**config.mk**
```make
export PLATFORM = asap7
export DESIGN_NAME = uart_rx_unit_flat
export DESIGN_NICKNAME = d
export VERILOG_FILES = /design/src/rtl/uart_pkg.sv /design/src/rtl/uart_rx_unit_if.sv /design/src/rtl/uart_baud_gen.sv /design/src/rtl/uart_byte_fifo.sv /design/src/rtl/uart_rx_unit.sv /design/src/flat_wrapper.sv
export SDC_FILE = /design/constraint.sdc
export NUM_CORES = 1
export LEC_CHECK = 0
export BUFFER_PORTS_ARGS = -buffer_cell BUFx4_ASAP7_75t_R
export CAP_MARGIN = 20
export CELL_PAD_IN_SITES_DETAIL_PLACEMENT = 1
export CELL_PAD_IN_SITES_GLOBAL_PLACEMENT = 2
export CORE_ASPECT_RATIO = 0.7
export CORE_UTILIZATION = 33
export CORNER = TC
export DETAILED_ROUTE_END_ITERATION = 10
export HOLD_SLACK_MARGIN = 12.0
export PLACE_DENSITY_LB_ADDON = 0.1
export SLEW_MARGIN = 20
export SYNTH_ARGS = -nofsm -noshare
export SYNTH_HDL_FRONTEND = slang
export SYNTH_SLANG_ARGS = --single-unit
export TNS_END_PERCENT = 50
```
**constraint.sdc**
```tcl
# times in ps, capacitances in fF
create_clock -name clk -period 293 [get_ports clk]
set_input_delay 58.6 -clock clk [delete_from_list [all_inputs] [get_ports clk]]
set_output_delay 58.6 -clock clk [all_outputs]
set_load 0.5 [all_outputs]
```
**src/rtl/uart_pkg.sv**
```systemverilog
// Shared types and default parameters for the UART receive subsystem.
// Build option: UART_RX_FRAME_ERR_EN (adds frame_err to uart_rx_unit).
package uart_pkg;

    localparam int DBIT_DEF     = 8;
    localparam int SB_TICK_DEF  = 16;
    localparam int DVSR_DEF     = 163;
    localparam int DVSR_BIT_DEF = 8;
    localparam int FIFO_W_DEF   = 2;

    typedef enum logic [1:0] {
        IDLE  = 2'd0,
        START = 2'd1,
        DATA  = 2'd2,
        STOP  = 2'd3
    } rx_state_e;

endpackage

```
**src/rtl/uart_rx_unit_if.sv**
```systemverilog
// Host-side byte read bus of the UART receiver (pop request, FWFT data, status).
interface uart_rx_unit_if #(
    parameter int DBIT = uart_pkg::DBIT_DEF
);
    logic            rd_uart;
    logic [DBIT-1:0] r_data;
    logic            rx_empty;
    logic            rx_full;

    modport master (output rd_uart, input r_data, input rx_empty, input rx_full);
    modport slave  (input rd_uart, output r_data, output rx_empty, output rx_full);
endinterface

```
**src/rtl/uart_baud_gen.sv**
```systemverilog
// Mod-DVSR counter producing a one-clock oversampling tick every DVSR clocks.
module uart_baud_gen
    import uart_pkg::*;
#(
    parameter int DVSR     = DVSR_DEF,
    parameter int DVSR_BIT = DVSR_BIT_DEF
) (
    input  logic clk,
    input  logic reset,
    output logic s_tick
);

    logic [DVSR_BIT-1:0] q_q;
    logic [DVSR_BIT-1:0] q_d;
    logic                wrap_s;

    assign wrap_s = (q_q == DVSR_BIT'(DVSR - 1));
    assign s_tick = wrap_s;

    // next divisor count
    always_comb begin
        q_d = q_q;
        if (wrap_s) begin
            q_d = '0;
        end else begin
            q_d = q_q + DVSR_BIT'(1);
        end
    end

    // divisor counter register
    always_ff @(posedge clk) begin
        if (reset) begin
            q_q <= '0;
        end else begin
            q_q <= q_d;
        end
    end

endmodule

```
**src/rtl/uart_byte_fifo.sv**
```systemverilog
// Small first-word-fall-through FIFO buffering received bytes.
module uart_byte_fifo
    import uart_pkg::*;
#(
    parameter int DBIT   = DBIT_DEF,
    parameter int FIFO_W = FIFO_W_DEF
) (
    input  logic            clk,
    input  logic            reset,
    input  logic            wr_req,
    input  logic [DBIT-1:0] w_data,
    input  logic            rd_req,
    output logic [DBIT-1:0] r_data,
    output logic            empty,
    output logic            full
);

    localparam int DEPTH = 2 ** FIFO_W;

    logic [DBIT-1:0]   mem_q [DEPTH];
    logic [DBIT-1:0]   mem_d [DEPTH];
    logic [FIFO_W-1:0] w_ptr_q, w_ptr_d;
    logic [FIFO_W-1:0] r_ptr_q, r_ptr_d;
    logic              empty_q, empty_d;
    logic              full_q, full_d;
    logic              wr_en_s;
    logic              rd_en_s;

    // gating uses the pre-update flags, so a write into a full FIFO is dropped even with a pop
    assign wr_en_s = wr_req & ~full_q;
    assign rd_en_s = rd_req & ~empty_q;
    assign r_data  = mem_q[r_ptr_q];
    assign empty   = empty_q;
    assign full    = full_q;

    // next pointers, flags and storage
    always_comb begin
        mem_d   = mem_q;
        w_ptr_d = w_ptr_q;
        r_ptr_d = r_ptr_q;
        empty_d = empty_q;
        full_d  = full_q;
        case ({wr_en_s, rd_en_s})
            2'b10: begin
                mem_d[w_ptr_q] = w_data;
                w_ptr_d        = w_ptr_q + FIFO_W'(1);
                empty_d        = 1'b0;
                full_d         = (w_ptr_d == r_ptr_q);
            end
            2'b01: begin
                r_ptr_d = r_ptr_q + FIFO_W'(1);
                full_d  = 1'b0;
                empty_d = (r_ptr_d == w_ptr_q);
            end
            2'b11: begin
                mem_d[w_ptr_q] = w_data;
                w_ptr_d        = w_ptr_q + FIFO_W'(1);
                r_ptr_d        = r_ptr_q + FIFO_W'(1);
            end
            default: begin
                w_ptr_d = w_ptr_q;
            end
        endcase
    end

    // FIFO state registers
    always_ff @(posedge clk) begin
        if (reset) begin
            for (int i = 0; i < DEPTH; i++) begin
                mem_q[i] <= '0;
            end
            w_ptr_q <= '0;
            r_ptr_q <= '0;
            empty_q <= 1'b1;
            full_q  <= 1'b0;
        end else begin
            for (int i = 0; i < DEPTH; i++) begin
                mem_q[i] <= mem_d[i];
            end
            w_ptr_q <= w_ptr_d;
            r_ptr_q <= r_ptr_d;
            empty_q <= empty_d;
            full_q  <= full_d;
        end
    end

endmodule

```
**src/rtl/uart_rx_unit.sv**
```systemverilog
// UART receive subsystem: baud generator, 16x-oversampling receiver FSM and byte FIFO.
// Build option: UART_RX_FRAME_ERR_EN adds frame_err and drops frames with a low stop bit.
module uart_rx_unit
    import uart_pkg::*;
#(
    parameter int DBIT     = DBIT_DEF,
    parameter int SB_TICK  = SB_TICK_DEF,
    parameter int DVSR     = DVSR_DEF,
    parameter int DVSR_BIT = DVSR_BIT_DEF,
    parameter int FIFO_W   = FIFO_W_DEF
) (
    input  logic           clk,
    input  logic           reset,
    input  logic           rx,
    uart_rx_unit_if.slave  host,
    output logic           rx_done_tick,
    output logic           s_tick,
`ifdef UART_RX_FRAME_ERR_EN
    output logic           frame_err,
`endif
    output logic           overrun
);

    localparam int NW = (DBIT > 1) ? $clog2(DBIT) : 1;
    // s widens only when a 1.5/2 stop-bit setting needs more than 16 ticks
    localparam int SW = (SB_TICK > 16) ? $clog2(SB_TICK) : 4;

    rx_state_e       state_q, state_d;
    logic [SW-1:0]   s_q, s_d;
    logic [NW-1:0]   n_q, n_d;
    logic [DBIT-1:0] b_q, b_d;
    logic            done_q, done_d;
    logic            overrun_q, overrun_d;
    logic            wr_req_s;
`ifdef UART_RX_FRAME_ERR_EN
    logic            stop_bad_q, stop_bad_d;
    logic            ferr_q, ferr_d;
`endif

    uart_baud_gen #(.DVSR(DVSR), .DVSR_BIT(DVSR_BIT)) u_baud (
        .clk    (clk),
        .reset  (reset),
        .s_tick (s_tick)
    );

`ifdef UART_RX_FRAME_ERR_EN
    assign wr_req_s  = done_q & ~ferr_q;
    assign frame_err = ferr_q;
`else
    assign wr_req_s  = done_q;
`endif

    uart_byte_fifo #(.DBIT(DBIT), .FIFO_W(FIFO_W)) u_fifo (
        .clk    (clk),
        .reset  (reset),
        .wr_req (wr_req_s),
        .w_data (b_q),
        .rd_req (host.rd_uart),
        .r_data (host.r_data),
        .empty  (host.rx_empty),
        .full   (host.rx_full)
    );

    assign rx_done_tick = done_q;
    assign overrun      = overrun_q;

    // receiver next-state logic
    always_comb begin
        state_d   = state_q;
        s_d       = s_q;
        n_d       = n_q;
        b_d       = b_q;
        done_d    = 1'b0;
        overrun_d = overrun_q | (wr_req_s & host.rx_full);
`ifdef UART_RX_FRAME_ERR_EN
        stop_bad_d = stop_bad_q;
        ferr_d     = 1'b0;
`endif
        case (state_q)
            IDLE: begin
                if (rx == 1'b0) begin
                    state_d = START;
                    s_d     = '0;
                end else begin
                    state_d = IDLE;
                end
            end
            START: begin
                if (s_tick && (s_q == SW'(7))) begin
                    if (rx == 1'b0) begin
                        state_d = DATA;
                        s_d     = '0;
                        n_d     = '0;
                    end else begin
                        state_d = IDLE;
                    end
                end else if (s_tick) begin
                    s_d = s_q + SW'(1);
                end else begin
                    s_d = s_q;
                end
            end
            DATA: begin
                if (s_tick && (s_q == SW'(15))) begin
                    s_d = '0;
                    b_d = DBIT'({rx, b_q} >> 1);
                    if (n_q == NW'(DBIT - 1)) begin
                        state_d = STOP;
                    end else begin
                        n_d = n_q + NW'(1);
                    end
                end else if (s_tick) begin
                    s_d = s_q + SW'(1);
                end else begin
                    s_d = s_q;
                end
            end
            STOP: begin
                if (s_tick && (s_q == SW'(SB_TICK - 1))) begin
                    state_d = IDLE;
                    done_d  = 1'b1;
`ifdef UART_RX_FRAME_ERR_EN
                    ferr_d  = stop_bad_q;
`endif
                end else if (s_tick) begin
                    s_d = s_q + SW'(1);
`ifdef UART_RX_FRAME_ERR_EN
                    if (s_q == SW'(7)) begin
                        stop_bad_d = ~rx;
                    end else begin
                        stop_bad_d = stop_bad_q;
                    end
`endif
                end else begin
                    s_d = s_q;
                end
            end
            default: begin
                state_d = IDLE;
            end
        endcase
    end

    // receiver registers
    always_ff @(posedge clk) begin
        if (reset) begin
            state_q    <= IDLE;
            s_q        <= '0;
            n_q        <= '0;
            b_q        <= '0;
            done_q     <= 1'b0;
            overrun_q  <= 1'b0;
`ifdef UART_RX_FRAME_ERR_EN
            stop_bad_q <= 1'b0;
            ferr_q     <= 1'b0;
`endif
        end else begin
            state_q    <= state_d;
            s_q        <= s_d;
            n_q        <= n_d;
            b_q        <= b_d;
            done_q     <= done_d;
            overrun_q  <= overrun_d;
`ifdef UART_RX_FRAME_ERR_EN
            stop_bad_q <= stop_bad_d;
            ferr_q     <= ferr_d;
`endif
        end
    end

endmodule

```
**src/flat_wrapper.sv**
```systemverilog
// flat-port wrapper written by rule: the top's interface ports become plain ports
module uart_rx_unit_flat import uart_pkg::*;
#(
    parameter int DBIT     = DBIT_DEF,
    parameter int SB_TICK  = SB_TICK_DEF,
    parameter int DVSR     = DVSR_DEF,
    parameter int DVSR_BIT = DVSR_BIT_DEF,
    parameter int FIFO_W   = FIFO_W_DEF
)
  (clk, reset, rx, rx_done_tick, s_tick, overrun, host_rd_uart, host_r_data, host_rx_empty, host_rx_full);
  uart_rx_unit_if #(.DBIT(DBIT)) host_i ();
  input  logic clk;
  input  logic reset;
  input  logic rx;
  output logic rx_done_tick;
  output logic s_tick;
  output logic overrun;
  input wire logic [$bits(host_i.rd_uart)-1:0] host_rd_uart;
  output wire logic [$bits(host_i.r_data)-1:0] host_r_data;
  output wire logic [$bits(host_i.rx_empty)-1:0] host_rx_empty;
  output wire logic [$bits(host_i.rx_full)-1:0] host_rx_full;
  assign host_i.rd_uart = host_rd_uart;
  assign host_r_data = host_i.r_data;
  assign host_rx_empty = host_i.rx_empty;
  assign host_rx_full = host_i.rx_full;
  uart_rx_unit #(.DBIT(DBIT), .SB_TICK(SB_TICK), .DVSR(DVSR), .DVSR_BIT(DVSR_BIT), .FIFO_W(FIFO_W)) u_core (.clk(clk), .reset(reset), .rx(rx), .host(host_i), .rx_done_tick(rx_done_tick), .s_tick(s_tick), .overrun(overrun));
endmodule
```
* Word-level counts from Yosys, hierarchy flattened
Index checks and enable logic that the tools add are counted.
Word-level totals: output and inout port bits 13, bits in registers 65, bits of input ports 4, word-level logic and storage cells 91
Cells by class: $add $sub $neg 5, eq/ne operators 19, reduce and logical (&&, ||, !) cells 13, $lt $le $gt $ge 3, bitwise logic cells 9, mux-type cells 27
Operators with widths (number):
- 32-bit bitwise mux | 1
- 8-bit 2-to-1 mux | 3
- 4-bit 2-to-1 mux | 5
- 8-bit binary-select mux with 2-bit select | 1
- 8-bit demux with 2-bit select | 1
- 4-bit one-hot mux with 4 select lines | 1
- 3-bit 2-to-1 mux | 4
- 2-bit 2-to-1 mux | 5
- 8-bit by 1-bit adder with 8-bit output (second input constant) | 1
- 2-bit equality test (second input constant) | 4
- 8-bit equality test (second input constant) | 1
- 2-bit by 1-bit inequality test with 1-bit output (second input constant) | 4
- 2-bit one-hot mux with 4 select lines | 1
- 2-bit OR reduction | 4
- 3-bit greater-or-equal comparator (second input constant) | 2
- 2-bit inequality test (second input constant) | 3
- 2-bit inverter with 3-bit output | 2
- 3-bit one-hot mux with 2 select lines | 1
- 5-bit AND reduction | 1
- 2-bit by 1-bit adder with 2-bit output (second input constant) | 2
- 4-bit by 1-bit adder with 4-bit output (second input constant) | 1
- 2-bit by 1-bit equality test with 1-bit output (second input constant) | 2
- 2-bit equality test | 2
- 4-bit by 3-bit equality test with 1-bit output (second input constant) | 1
- 14 further kinds | 23

* Longest topological paths before layout
Gate-level depths: netlist of the first run.
word-level depth 6, gate-level depth with buffers 7

* Cells and area by module
Synthesis of the first run repeated with hierarchy kept, for this count alone.
Second synthesis, totals: cells, all modules 376, area total of the unflattened synthesis 47.764 µm²
By module, submodules not included:
- uart_byte_fifo | seq. area each 11.081 µm², instances 1, area each 28.591 µm², cells an instance 227
- uart_rx_unit | seq. area each 5.540 µm², instances 1, area each 14.303 µm², cells an instance 117
- uart_baud_gen | seq. area each 2.333 µm², instances 1, area each 4.870 µm², cells an instance 32

* Least setup slack after synthesis of the first run
No wires, ideal clock.
kind register to register, from register u_core.u_baud.q_q[0], to register u_core.b_q[5], setup slack 16.8 ps, cell stages (with the launch flop) 7, arrival 256.1 ps, library setup time 20.1 ps, buffers on the path 1, cells stage by stage DFFHQNx1 -> INVx1 -> OR4x1 -> OR5x1 -> BUFx3 -> NAND2x1 -> OA211x2
Between the ends: cells in the longest elaborated chain, start to end 3
RTL lines:
- start: declaration | line uart_baud_gen.sv:13 | logic [DVSR_BIT-1:0] q_q;
- start signal: assignment | line uart_baud_gen.sv:35 | q_q <= q_d;
- 8-bit equality test | line uart_baud_gen.sv:17 | assign wrap_s = (q_q == DVSR_BIT'(DVSR - 1));
- 1-bit logical AND | line uart_rx_unit.sv:104 | if (s_tick && (s_q == SW'(15))) begin
- 2-bit AND reduction (no line)
- end signal: assignment | line uart_rx_unit.sv:150 | b_q <= '0;
- end signal: assignment | line uart_rx_unit.sv:161 | b_q <= b_d;
- end: declaration | line uart_rx_unit.sv:31 | logic [DBIT-1:0] b_q, b_d;
Every way passes these cells. A chain may end at the register's enable or synchronous reset.

* Worst setup path after layout of the first run
from register u_core.u_fifo.r_ptr_q[0], to output port host_r_data[7]
Between the ends: cells in the longest elaborated chain, start to end 4
RTL lines:
- start: declaration | line uart_byte_fifo.sv:23 | logic [FIFO_W-1:0] r_ptr_q, r_ptr_d;
- start signal: assignment | line uart_byte_fifo.sv:81 | r_ptr_q <= r_ptr_d;
- 2-bit inverter with 3-bit output (implied by the code) | line uart_byte_fifo.sv:32 | assign r_data = mem_q[r_ptr_q];
- 8-bit binary-select mux with 2-bit select | line uart_byte_fifo.sv:32
- 8-bit 2-to-1 mux (implied by the code) (2 in series) | line uart_byte_fifo.sv:32
- end: declaration | line flat_wrapper.sv:19 | output wire logic [$bits(host_i.r_data)-1:0] host_r_data;
Every way passes these cells. The select of a mux whose other input is x is not followed.

==> metrics.txt, run 1 <==
# TYPE chip_impl_metric gauge
chip_impl_info{name="outcome",value="complete, but fails checks"} 1
chip_impl_info{name="violations",value="negative setup slack"} 1
chip_impl_metric{name="preCtsSetupSlack",unit="ps"} 19.72
chip_impl_metric{name="routed_wire_length_per_instance",unit="um"} 2.114
chip_impl_info{name="grt-busiest-layer",value="M2"} 1
chip_impl_metric{name="area_growth",unit="%"} 13.06
chip_impl_metric{name="m4WireLength",unit="um"} 56
chip_impl_metric{name="postRouteWirelength",unit="um"} 981
chip_impl_info{name="cts_tree",value="done"} 1
chip_impl_metric{name="clock_skew",unit="ps"} 3.688
chip_impl_metric{name="drt-m2-wl",unit="um"} 516
chip_impl_metric{name="drive_gt1_share",unit="%"} 36.73
chip_impl_metric{name="max-vdd-ir-drop",unit="uV"} 2856
chip_impl_metric{name="pwr_density_cell",unit="mW/mm^2"} 9699
chip_impl_metric{name="timing.final.max_slew_violations",unit=""} 0
chip_impl_metric{name="synth_area_per_cell",unit="um^2"} 0.1288
chip_impl_metric{name="worst_pin_slew",unit="ps"} 93.24
chip_impl_metric{name="use_m3",unit="%"} 9.965
chip_impl_metric{name="globalRouteOverflowTotal",unit=""} 0
chip_impl_metric{name="fp.dieH",unit="um"} 11.97
chip_impl_metric{name="layout.cell_area.non_filler",unit="um^2"} 53.00
chip_impl_info{name="root_buffer",value="BUFx4"} 1
chip_impl_info{name="postSynth.topFlopCell",value="DFFHQNx1"} 1
chip_impl_metric{name="firstDrtPassIters",unit=""} 3
chip_impl_metric{name="drt.antenna.violating_nets",unit=""} 0
chip_impl_metric{name="number_of_fill_cells",unit=""} 806
chip_impl_metric{name="ys_async_sr_fraction",unit="%"} 0
chip_impl_info{name="cell_with_the_most_instances_after_synthesis",value="DFFHQNx1"} 1
chip_impl_metric{name="synthesis.instances",unit=""} 364
chip_impl_metric{name="crit_path_max_fanout",unit=""} 15
chip_impl_metric{name="timing.final.crit_share",unit="%"} 107.2
chip_impl_metric{name="seq_area",unit="um^2"} 18.95
chip_impl_metric{name="clock_path_buffers",unit=""} 2
chip_impl_metric{name="portBuffers",unit=""} 16
chip_impl_metric{name="io_pins",unit=""} 17
chip_impl_metric{name="finalWorstPathRequiredPeriod",unit="ps"} 313.9
chip_impl_metric{name="drcViolationCount",unit=""} 0
chip_impl_metric{name="via_density_per_instance",unit=""} 6.961
chip_impl_metric{name="place.gp.congestion",unit=""} 0.5299
chip_impl_metric{name="drt_first_iter_violations",unit=""} 100
chip_impl_metric{name="netlist_cell_types",unit=""} 32
chip_impl_info{name="netlist_top_cells_area",value="DFFHQNx1 (40%), OA211x2 (13%), NAND2x1 (9.5%), AO21x1 (4.1%), AND3x1 (3.7%)"} 1
chip_impl_info{name="min_path_type",value="in -> reg"} 1
chip_impl_metric{name="cp.required",unit="ps"} 234
chip_impl_metric{name="numCtsBuffers",unit=""} 9
chip_impl_metric{name="multi_input_area",unit="um^2"} 24.32
chip_impl_metric{name="num_antenna_cells",unit=""} 0
chip_impl_metric{name="grt_start_max_net_pins",unit=""} 48
chip_impl_metric{name="stdcell_count",unit=""} 464
chip_impl_metric{name="die-area",unit="um^2"} 194.5
chip_impl_metric{name="place_hpwl",unit="um"} 670.8
chip_impl_metric{name="worstPathArrival",unit="ps"} 255
chip_impl_metric{name="cts.reportedPaths.clkPinSlew",unit="ps"} 22
chip_impl_metric{name="placement_rows",unit=""} 36
chip_impl_metric{name="timing.fmax",unit="MHz"} 3185
chip_impl_metric{name="final_net_count",unit=""} 391
chip_impl_info{name="synth_area_leader_cell",value="DFFHQNx1"} 1
chip_impl_metric{name="post_synth_instance_area",unit="um^2"} 46.88
chip_impl_metric{name="die_x",unit="um"} 16.25
chip_impl_metric{name="initial_utilization",unit="%"} 33.96
chip_impl_info{name="timing_worst_setup_path_type",value="reg -> out"} 1
chip_impl_metric{name="m3WireLength",unit="um"} 392
chip_impl_metric{name="maxCapViolCount",unit=""} 0
chip_impl_metric{name="seq_area_frac_synth",unit="%"} 40.44
chip_impl_metric{name="yosysWarningCount",unit=""} 1
chip_impl_metric{name="setup_violations",unit=""} 9
chip_impl_metric{name="hold_viol",unit=""} 0
chip_impl_metric{name="overall_power",unit="mW"} 0.5140
chip_impl_metric{name="htree_num_levels",unit=""} 3
chip_impl_metric{name="globalRoutem4Util",unit="%"} 2.468
chip_impl_metric{name="min_setup_slack_post_route",unit="ps"} -20.95
chip_impl_metric{name="slew-limit-headroom",unit="%"} 70.86
chip_impl_metric{name="postSynthRegisterBits",unit=""} 65
chip_impl_info{name="critPathLaunchType",value="flop"} 1
chip_impl_info{name="synthTopCellsByCount",value="DFFHQNx1 (65), NAND2x1 (51), OA211x2 (51)"} 1
chip_impl_metric{name="grtUsageTotal",unit="%"} 6.310
chip_impl_metric{name="placed_area",unit="um^2"} 50.34
chip_impl_metric{name="grtUsagem2",unit="%"} 17.26
chip_impl_metric{name="design.core.area",unit="um^2"} 138.0
chip_impl_metric{name="synth_nets",unit=""} 368
chip_impl_metric{name="clock_latency",unit="ps"} 63
chip_impl_info{name="timing.critical_path.to_type",value="output pin"} 1
chip_impl_metric{name="first_pass_grt_wire_length",unit="um"} 1547
chip_impl_metric{name="holdWs",unit="ps"} 22.07
chip_impl_metric{name="cellLeakagePower",unit="nW"} 55.46
chip_impl_metric{name="synthDominantCellAreaShare",unit="%"} 40.44
chip_impl_metric{name="placed_cells",unit=""} 446
chip_impl_metric{name="clock_sink_count",unit=""} 65
chip_impl_metric{name="first_global_vias",unit=""} 2950
chip_impl_metric{name="vias",unit=""} 3230
chip_impl_info{name="unrepaired_setup_endpoints_after_global_routing",value="yes"} 1
[logic make-up (layout without fill, tap and decap cells)]
group | Yosys count | after routing | synth area share, %
AOI/OAI and AO/OA | 101 | 101 | 24.76
xor gates and xnor gates | 6 | 6 | 2.053
buffers and inverters | 65 | 93 | 7.869
DFF | 65 | 65 | 40.44
and+or+nand+nor | 127 | 127 | 24.88
[area by class of cell]
cell class / instances / share of cell area [%]
well taps: 72 / 3.961
clock buffers: 14 / 3.769
flip-flops and latches: 65 / 35.76
clock inverters: 2 / 0.2751
inverters: 42 / 3.576
repair buffers: 35 / 6.768
multi-input cells: 234 / 45.89
[cell usage in the layout, fill, tap and decap left out, types with 2 or more instances in the layout]
cell	instances
BUFx3	16
AND3x1	20
BUFx6f	4
BUFx4f	7
AND4x2	2
OR4x1	7
OR5x1	2
NOR2x1	6
AO31x2	2
NAND2x1	50
INVx3	3
OA21x2	6
INVx2	2
AO21x1	22
BUFx4	19
XNOR2x2	4
AND2x2	5
OR3x1	10
NAND2x2	2
OA211x2	51
XOR2x2	2
DFFHQNx1	65
OR2x2	14
BUFx10	2
AND5x1	4
AND4x1	3
OAI21x1	9
INVx1	39
AO32x1	3
AO221x1	4
[per-stage QoR]
step	utilization (%)	TNS, ps
after floorplan	-	0
after global placement	36.47	0
after detailed placement	36.47	0
after CTS	38.34	-204.4
after global routing	38.39	-275.3
final	38.39	-169.0
[registers in the layout, summed over array words and instances (netlist names)]
name                   flops
u_core.b_q                 8
u_core.u_fifo.r_ptr_q      2
u_core.u_fifo.empty        1
u_core.s_q                 4
u_core.rx_done_tick        1
u_core.state_q             2
u_core.u_fifo.w_ptr_q      2
u_core.n_q                 3
u_core.u_baud.q_q          8
u_core.overrun             1
u_core.u_fifo.full         1
u_core.u_fifo.mem_q       32
[worst max-delay path, cell delays in order, from the launching register on]
cell      delay, ps
DFFHQNx1         67
BUFx6f           31
NAND2x1          11
OA211x2          35
AO21x1           26
BUFx4f           19
[layer usage]
layer | vias to the layer above | part of all wire [%]
M1 | 1322 | -
M2 | 1802 | 53
M3 | 88 | 40
M4 | 18 | 5.7
M5 | 0 | 1.5
M6 | 0 | 0
M7 | - | 0
[worst paths after layout]
kind / slack (ps) / cells past startpoint / from / endpoint
hold reg to reg: 64 / 1 / u_core.n_q[2]$_SDFFE_PP0P_ / u_core.n_q[2]$_SDFFE_PP0P_
hold / removal: 22 / 2 / reset / u_core.overrun$_SDFF_PP0_
setup reg to reg: 17 / 6 / u_core.u_baud.q_q[1]$_SDFF_PP0_ / u_core.b_q[3]$_SDFFE_PP0P_
setup / recovery: -21 / 5 / u_core.u_fifo.r_ptr_q[0]$_SDFFE_PP0P_ / host_r_data[7]
[power breakdown]
part / switching [mW] / internal, mW / total (mW)
sequential: 0.00135 / 0.263 / 0.264
clock: 0.0991 / 0.132 / 0.231
combinational: 0.0104 / 0.00810 / 0.0185
total: 0.111 / 0.403 / 0.514
[what timing repair did]
item,4_1_cts,5_1_grt
resized for setup,14,2
endpoints found under the setup margin,9,9
pin swaps,1,1
setup buffers,2,0
hold buffers,0,0
Power figures use the tool's default switching activity.
==> inputs of run 2 (changes only) <==
--- a/config.mk
+++ b/config.mk
@@ -5,12 +5,14 @@
 export SDC_FILE = /design/constraint.sdc
 export NUM_CORES = 1
 export LEC_CHECK = 0
+export ABC_AREA = 1
 export BUFFER_PORTS_ARGS = -buffer_cell BUFx4_ASAP7_75t_R
 export CAP_MARGIN = 20
 export CELL_PAD_IN_SITES_DETAIL_PLACEMENT = 1
 export CELL_PAD_IN_SITES_GLOBAL_PLACEMENT = 2
 export CORE_ASPECT_RATIO = 0.7
-export CORE_UTILIZATION = 33
+export CORE_MARGIN = 1.5
+export CORE_UTILIZATION = 34
 export CORNER = TC
 export DETAILED_ROUTE_END_ITERATION = 10
 export HOLD_SLACK_MARGIN = 12.0
==> run 2 against run 1 <==
The flow still finishes with violations (negative setup slack). Hold slack improved by 16 ps. Largest power group unchanged. Wire length increased by 2.0%. Synthesized cell count increased by 14%. Sequential cell count unchanged. Clock power decreased by 5%.
==> metrics.txt, run 2 <==
# TYPE chip_impl_metric gauge
chip_impl_metric{name="fp.dieH",unit="um"} 13.29
chip_impl_metric{name="routed_wire_length_per_instance",unit="um"} 1.921
chip_impl_metric{name="numCtsBuffers",unit=""} 9
chip_impl_metric{name="synthDominantCellAreaShare",unit="%"} 36.86
chip_impl_metric{name="area_growth",unit="%"} 12.36
chip_impl_metric{name="postRouteWirelength",unit="um"} 1001
chip_impl_metric{name="grt_start_max_net_pins",unit=""} 27
chip_impl_metric{name="grtUsageTotal",unit="%"} 5.507
chip_impl_metric{name="timing.fmax",unit="MHz"} 3329
chip_impl_metric{name="clock_skew",unit="ps"} 3.767
chip_impl_info{name="synth_area_leader_cell",value="DFFHQNx1"} 1
chip_impl_metric{name="ff2ff_setup_slack",unit="ps"} 31
chip_impl_info{name="cell_with_the_most_instances_after_synthesis",value="DFFHQNx1"} 1
chip_impl_metric{name="vias",unit=""} 3424
chip_impl_metric{name="synth_area_per_cell",unit="um^2"} 0.1239
chip_impl_metric{name="yosysWarningCount",unit=""} 1
chip_impl_info{name="timing.critical_path.to_type",value="output pin"} 1
chip_impl_metric{name="place_hpwl",unit="um"} 737.2
chip_impl_metric{name="place.gp.congestion",unit=""} 0.5160
chip_impl_metric{name="utilization",unit="%"} 39.52
chip_impl_info{name="worstReg2RegStart",value="u_core.u_baud.q_q[6]$_SDFF_PP0_"} 1
chip_impl_metric{name="max-vdd-ir-drop",unit="uV"} 3348
chip_impl_metric{name="drt.antenna.violating_nets",unit=""} 0
chip_impl_info{name="netlist_top_cells_area",value="DFFHQNx1 (37%), AO21x1 (9.7%), NAND2x1 (9.0%), OA211x2 (5.4%), AOI21x1 (5.0%)"} 1
chip_impl_info{name="min_path_type",value="in -> reg"} 1
chip_impl_metric{name="pwr_density_cell",unit="mW/mm^2"} 11280
chip_impl_metric{name="io_pins",unit=""} 17
chip_impl_metric{name="cts.reportedPaths.clkPinSlew",unit="ps"} 20
chip_impl_metric{name="hold_viol",unit=""} 0
chip_impl_metric{name="die-area",unit="um^2"} 235.2
chip_impl_metric{name="drt_first_iter_violations",unit=""} 95
chip_impl_metric{name="via_density_per_instance",unit=""} 6.572
chip_impl_metric{name="synth_nets",unit=""} 419
chip_impl_info{name="worst_setup_path_endpoint",value="host_r_data[5]"} 1
chip_impl_metric{name="post_synth_instance_area",unit="um^2"} 51.42
chip_impl_metric{name="num_antenna_cells",unit=""} 0
chip_impl_metric{name="die_x",unit="um"} 17.70
chip_impl_info{name="cts_tree",value="done"} 1
chip_impl_metric{name="largest_register_ff_count",unit=""} 32
chip_impl_info{name="startpoint",value="u_core.u_fifo.r_ptr_q[1]$_SDFFE_PP0P_"} 1
chip_impl_metric{name="layout.cell_area.non_filler",unit="um^2"} 57.78
chip_impl_info{name="synthTopCellsByCount",value="DFFHQNx1 (65), AO21x1 (57), INVx1 (56)"} 1
chip_impl_info{name="mostFrequentLayoutCell",value="DFFHQNx1"} 1
chip_impl_info{name="largest_registers_ranked_by_flip_flop_count",value="u_core.u_fifo.mem_q x32, u_core.b_q x8, u_core.u_baud.q_q x8"} 1
chip_impl_metric{name="m3WireLength",unit="um"} 426
chip_impl_metric{name="cellLeakagePower",unit="nW"} 58.82
chip_impl_metric{name="clock_path_buffers",unit=""} 2
chip_impl_metric{name="maxCapViolCount",unit=""} 0
chip_impl_metric{name="hold_buffers",unit=""} 0
chip_impl_metric{name="worstPathArrival",unit="ps"} 242
chip_impl_info{name="violations",value="negative setup slack"} 1
chip_impl_metric{name="htree_num_levels",unit=""} 3
chip_impl_metric{name="firstDrtPassIters",unit=""} 3
chip_impl_metric{name="m4WireLength",unit="um"} 41
chip_impl_metric{name="placed_area",unit="um^2"} 54.53
chip_impl_metric{name="synthesis.instances",unit=""} 415
chip_impl_metric{name="final_net_count",unit=""} 447
chip_impl_metric{name="globalRouteOverflowTotal",unit=""} 0
chip_impl_metric{name="slew-limit-headroom",unit="%"} 75.15
chip_impl_metric{name="drive_gt1_share",unit="%"} 31.32
chip_impl_metric{name="design.core.area",unit="um^2"} 146.2
chip_impl_metric{name="setup_violations",unit=""} 8
chip_impl_info{name="worst_hold_startpoint",value="host_rd_uart"} 1
chip_impl_info{name="timing_worst_setup_path_type",value="reg -> out"} 1
chip_impl_metric{name="timing.final.max_slew_violations",unit=""} 0
chip_impl_metric{name="min_setup_slack_post_route",unit="ps"} -7.359
chip_impl_info{name="unrepaired_setup_endpoints_after_global_routing",value="yes"} 1
chip_impl_metric{name="netlist_cell_types",unit=""} 32
chip_impl_info{name="mostFrequentLayoutCells",value="DFFHQNx1 (62), AO21x1 (57), INVx1 (53), NAND2x1 (53), OA211x2 (24)"} 1
chip_impl_metric{name="finalWorstPathRequiredPeriod",unit="ps"} 300.4
chip_impl_info{name="outcome",value="complete, but fails checks"} 1
chip_impl_metric{name="timing.final.crit_share",unit="%"} 102.5
chip_impl_metric{name="first_pass_grt_wire_length",unit="um"} 1678
chip_impl_info{name="critPathLaunchType",value="flop"} 1
chip_impl_info{name="reg2reg_to",value="u_core.n_q[1]$_SDFFE_PP0P_"} 1
chip_impl_info{name="root_buffer",value="BUFx4"} 1
chip_impl_metric{name="worst_r2r_path_depth",unit=""} 8
chip_impl_info{name="postSynth.topFlopCell",value="DFFHQNx1"} 1
chip_impl_metric{name="ys_async_sr_fraction",unit="%"} 0
chip_impl_metric{name="seq_area_frac_synth",unit="%"} 36.86
chip_impl_metric{name="drt-m2-wl",unit="um"} 515
chip_impl_metric{name="crit_path_max_fanout",unit=""} 11
chip_impl_metric{name="number_of_fill_cells",unit=""} 917
chip_impl_metric{name="overall_power",unit="mW"} 0.6516
chip_impl_info{name="register_with_the_highest_flop_count",value="u_core.u_fifo.mem_q"} 1
chip_impl_metric{name="clock_sink_count",unit=""} 65
chip_impl_metric{name="holdWs",unit="ps"} 38.29
chip_impl_metric{name="first_global_vias",unit=""} 3359
chip_impl_metric{name="initial_utilization",unit="%"} 35.18
chip_impl_metric{name="placement_rows",unit=""} 37
chip_impl_metric{name="portBuffers",unit=""} 16
chip_impl_metric{name="postSynthRegisterBits",unit=""} 65
chip_impl_metric{name="worst_pin_slew",unit="ps"} 79.52
chip_impl_metric{name="drcViolationCount",unit=""} 0
chip_impl_metric{name="cp.required",unit="ps"} 234
chip_impl_metric{name="clock_latency",unit="ps"} 63
[run 2: cell types whose count changed in the layout (fill, tap and decap cells not counted), moves of 9 or more]
| cell | before | now |
|---|---|---|
| OR2x2 | 14 | 0 |
| AO21x1 | 22 | 57 |
| OR3x1 | 10 | 1 |
| NOR2x2 | 0 | 13 |
| OA211x2 | 51 | 24 |
| AOI21x1 | 1 | 22 |
| INVx1 | 39 | 53 |
[run 2: how the worst min path moves through the flow]
stage                                                       end  slack [ps]  cells after the start
final                     u_core.u_fifo.r_ptr_q[0]$_SDFFE_PP0P_          38                      3
after global routing      u_core.u_fifo.r_ptr_q[0]$_SDFFE_PP0P_          34                      3
after CTS                 u_core.u_fifo.r_ptr_q[0]$_SDFFE_PP0P_          36                      3
after detailed placement    u_core.u_fifo.mem_q[6]$_SDFFE_PP0P_          52                      1
after global placement      u_core.u_fifo.mem_q[0]$_SDFFE_PP0P_          52                      1
after floorplan             u_core.u_fifo.mem_q[0]$_SDFFE_PP0P_          50                      1
[run 2: critical path: stages (launching register included)]
cell      delay, ps
DFFHQNx1         65
BUFx6f           30
AO21x1           24
AO21x1           23
NAND2x1          15
BUFx4f           18
[run 2: area by class of cell]
class	count	area (um^2)	area share, %
tap	74	2.158	3.735
inverter	68	3.412	5.905
timing repair buffer	35	3.660	6.334
sequential	65	19.00	32.88
clock buffer	15	1.983	3.432
multi-input combinational	264	27.57	47.72
[run 2: logic make-up after synthesis]
| family | synth area share [%] |
|---|---|
| buf+inv | 9.527 |
| flops | 36.86 |
| xor+xnor | 1.871 |
| simple gates | 26.62 |
| compound gates | 25.12 |
[run 2: repair_timing]
| action | CTS | global route |
|---|---|---|
| endpoints found under the setup margin | 9 | 9 |
| resized for setup | 22 | 1 |
| pin swaps | 1 | 1 |
| setup buffers | 9 | 0 |
[run 2: per-layer routing]
layer	vias up	GRT usage [%]	part of all wire, %
M1	1414	-	-
M2	1905	14.16	51
M3	87	9.507	43
M4	18	2.003	4.1
M5	0	1.325	1.8
M6	0	0	0
M7	-	0	0
[run 2: per-stage QoR]
stage / worst slack, ps / setup TNS [ps] / std cells
floorplan: 37.81 / 0 / 415
global placement: 33.22 / 0 / 497
detailed placement: 27.67 / 0 / 497
CTS: -9.056 / -61.03 / 521
global route: -16.76 / -131.8 / 521
finish: -7.359 / -40.95 / 521
[run 2: power by group]
part	internal [mW]	switching [mW]
logic	0.0502	0.102
registers	0.271	0.00953
clock network	0.125	0.0939
total	0.446	0.206
==> inputs of run 3 (changes only) <==
--- a/config.mk
+++ b/config.mk
@@ -12,7 +12,7 @@
 export CELL_PAD_IN_SITES_GLOBAL_PLACEMENT = 2
 export CORE_ASPECT_RATIO = 0.7
 export CORE_MARGIN = 1.5
-export CORE_UTILIZATION = 34
+export CORE_UTILIZATION = 41
 export CORNER = TC
 export DETAILED_ROUTE_END_ITERATION = 10
 export HOLD_SLACK_MARGIN = 12.0
==> run 3 against run 2 <==
The flow still finishes with violations (negative setup slack). Utilization grew 6.6 points. Sequential share of layout area up 0.73 points. First-iteration DRC count decreased by 14%. Combinational power barely moved. Power decreased by 8.1%. Register-to-register slack improved by 11 ps. Critical endpoint is now host_r_data[6]. Sequential power about the same. Highest routed layer unchanged.
==> metrics.txt, run 3 (synthesis results as in run 2) <==
# TYPE chip_impl_metric gauge
chip_impl_metric{name="io_pins",unit=""} 17
chip_impl_metric{name="final_net_count",unit=""} 443
chip_impl_metric{name="finalWorstPathRequiredPeriod",unit="ps"} 298.7
chip_impl_info{name="largest_registers_ranked_by_flip_flop_count",value="u_core.u_fifo.mem_q x32, u_core.b_q x8, u_core.u_baud.q_q x8"} 1
chip_impl_info{name="critPathTopFamily",value="flip-flops"} 1
chip_impl_info{name="root_buffer",value="BUFx4"} 1
chip_impl_info{name="cts_tree",value="done"} 1
chip_impl_metric{name="setup_violations",unit=""} 9
chip_impl_metric{name="crit_buf_inv",unit=""} 3
chip_impl_metric{name="routed_wire_length_per_instance",unit="um"} 1.924
chip_impl_info{name="outcome",value="complete, but fails checks"} 1
chip_impl_metric{name="layout.cell_area.non_filler",unit="um^2"} 56.53
chip_impl_metric{name="via_density_per_instance",unit=""} 6.620
chip_impl_metric{name="area_growth",unit="%"} 9.923
chip_impl_metric{name="clock_skew",unit="ps"} 3.204
chip_impl_info{name="unrepaired_setup_endpoints_after_global_routing",value="yes"} 1
chip_impl_info{name="critPathMostFrequentCell",value="AO21x1"} 1
chip_impl_metric{name="m3WireLength",unit="um"} 428
chip_impl_metric{name="placed_cells",unit=""} 494
chip_impl_metric{name="num_antenna_cells",unit=""} 0
chip_impl_metric{name="die_x",unit="um"} 16.39
chip_impl_metric{name="clock_latency",unit="ps"} 61
chip_impl_metric{name="timing.final.max_slew_violations",unit=""} 0
chip_impl_metric{name="crit_path_max_fanout",unit=""} 9
chip_impl_info{name="timing_worst_setup_path_type",value="reg -> out"} 1
chip_impl_metric{name="design.core.area",unit="um^2"} 122.4
chip_impl_metric{name="stdcell_count",unit=""} 510
chip_impl_info{name="mostFrequentLayoutCells",value="DFFHQNx1 (62), AO21x1 (57), INVx1 (54), NAND2x1 (53), OA211x2 (24)"} 1
chip_impl_metric{name="cp.required",unit="ps"} 234
chip_impl_metric{name="placed_area",unit="um^2"} 54.62
chip_impl_metric{name="vias",unit=""} 3376
chip_impl_metric{name="cts.reportedPaths.clkPinSlew",unit="ps"} 21
chip_impl_metric{name="m4WireLength",unit="um"} 39
chip_impl_metric{name="htree_num_levels",unit=""} 3
chip_impl_metric{name="worst_pin_slew",unit="ps"} 81.49
chip_impl_metric{name="hold_buffers",unit=""} 0
chip_impl_metric{name="fin_setup_tns",unit="ps"} -38.57
chip_impl_info{name="critPathLaunchType",value="flop"} 1
chip_impl_metric{name="timing.fmax",unit="MHz"} 3348
chip_impl_metric{name="place_hpwl",unit="um"} 720
chip_impl_metric{name="pwr_density_cell",unit="mW/mm^2"} 10600
chip_impl_metric{name="maxCapViolCount",unit=""} 0
chip_impl_metric{name="cellLeakagePower",unit="nW"} 56.46
chip_impl_metric{name="placement_rows",unit=""} 34
chip_impl_metric{name="slowest_delay",unit="ps"} 62
chip_impl_metric{name="clock_path_buffers",unit=""} 2
chip_impl_metric{name="numCtsBuffers",unit=""} 9
chip_impl_info{name="violations",value="negative setup slack"} 1
chip_impl_metric{name="drive_gt1_share",unit="%"} 30.32
chip_impl_metric{name="die-area",unit="um^2"} 202.7
chip_impl_metric{name="place.gp.congestion",unit=""} 0.5160
chip_impl_metric{name="preCtsSetupSlack",unit="ps"} 35.16
chip_impl_info{name="critical-path-slowest-cell",value="DFFHQNx1"} 1
chip_impl_metric{name="fp.dieH",unit="um"} 12.37
chip_impl_metric{name="initial_utilization",unit="%"} 42.00
chip_impl_metric{name="largest_register_ff_count",unit=""} 32
chip_impl_metric{name="holdWs",unit="ps"} 19.18
chip_impl_metric{name="postRouteWirelength",unit="um"} 981
chip_impl_metric{name="worstPathArrival",unit="ps"} 240
chip_impl_metric{name="drt-m2-wl",unit="um"} 500
chip_impl_metric{name="drcViolationCount",unit=""} 0
chip_impl_metric{name="first_pass_grt_wire_length",unit="um"} 1606
chip_impl_metric{name="ff2ff_setup_slack",unit="ps"} 41
chip_impl_metric{name="drt_first_iter_violations",unit=""} 82
chip_impl_info{name="mostFrequentLayoutCell",value="DFFHQNx1"} 1
chip_impl_metric{name="portBuffers",unit=""} 16
chip_impl_info{name="register_with_the_highest_flop_count",value="u_core.u_fifo.mem_q"} 1
chip_impl_metric{name="hold_viol",unit=""} 0
chip_impl_metric{name="globalRouteOverflowTotal",unit=""} 0
chip_impl_metric{name="firstDrtPassIters",unit=""} 3
chip_impl_info{name="crit_chain",value="INVx2 > BUFx6f > AO21x1 > AO21x1 > NAND2x1 > BUFx4f"} 1
chip_impl_metric{name="grt_start_max_net_pins",unit=""} 20
chip_impl_info{name="min_path_type",value="in -> reg"} 1
chip_impl_info{name="timing.critical_path.to_type",value="output pin"} 1
chip_impl_metric{name="grtUsageTotal",unit="%"} 6.210
chip_impl_metric{name="slew-limit-headroom",unit="%"} 74.54
chip_impl_metric{name="clock_sink_count",unit=""} 65
chip_impl_metric{name="min_setup_slack_post_route",unit="ps"} -5.689
chip_impl_metric{name="timing.final.crit_share",unit="%"} 101.9
chip_impl_metric{name="drt.antenna.violating_nets",unit=""} 0
chip_impl_metric{name="first_global_vias",unit=""} 3252
chip_impl_metric{name="max-vdd-ir-drop",unit="uV"} 2533
-- run 3: cell types whose count changed in the layout (fill, tap and decap cells not counted) --
cell,change
INVx1,+1
BUFx4,+1
BUFx2,+2
INVx2,+1
BUFx10,-1
BUFx24,-1
BUFx6f,-1
BUFx3,-3
BUFx4f,-2
INVx3,-2
-- run 3: stage by stage --
stage / power (mW) / utilization, %
after floorplan: 0.4292 / -
after global placement: 0.4449 / 44.61
after detailed placement: 0.4449 / 44.61
after CTS: 0.6038 / 46.13
after global routing: 0.6208 / 46.17
final: 0.5989 / 46.17
-- run 3: routing by layer --
layer,part of all wire [%],up-vias,track usage [%]
M1,-,1405,-
M2,51,1876,15.97
M3,44,82,11.13
M4,4.0,13,2.059
M5,1.2,0,1.167
M6,0,0,0
M7,0,-,0
-- run 3: layout make-up --
type / instances / area [um^2]
fillers: 817 / 65.92
multi-input cells: 264 / 27.57
flip-flops and latches: 65 / 19.00
inverters: 68 / 3.368
repair buffers: 31 / 3.237
well taps: 68 / 1.983
clock buffers: 14 / 1.371
-- run 3: final timing paths --
path | startpoint | end | cells after the start
worst max register to register | u_core.s_q[0]$_SDFFE_PP0P_ | u_core.state_q[0]$_SDFFE_PP0P_ | 7
worst max-delay path | u_core.u_fifo.r_ptr_q[1]$_SDFFE_PP0P_ | host_r_data[6] | 6
worst min register to register | u_core.u_fifo.mem_q[3]$_SDFFE_PP0P_ | u_core.u_fifo.mem_q[3]$_SDFFE_PP0P_ | 1
worst min-delay path | reset | u_core.n_q[0]$_SDFFE_PP0P_ | 2
-- run 3: power breakdown --
| group | total, mW | leakage (nW) | internal (mW) | switching, mW |
|---|---|---|---|---|
| sequential | 0.282 | 14.4 | 0.271 | 0.0113 |
| combinational | 0.152 | 40.5 | 0.0504 | 0.101 |
| clock | 0.165 | 1.55 | 0.0775 | 0.0875 |
| total | 0.599 | 56.5 | 0.399 | 0.200 |
-- run 3: worst reg2reg max path, delay by kind of cell (launching register included) --
kind               cells  stage delay [ps]
AOI/OAI and AO/OA      3               47
DFF                    1               67
and+or+nand+nor        4              125
-- run 3: timing repair --
action | in CTS | in global routing
setup buffers | 2 | 0
pin swaps | 1 | 1
gates resized for setup | 16 | 3
endpoints found under the setup margin | 9 | 9
hold endpoints to repair | 0 | 0
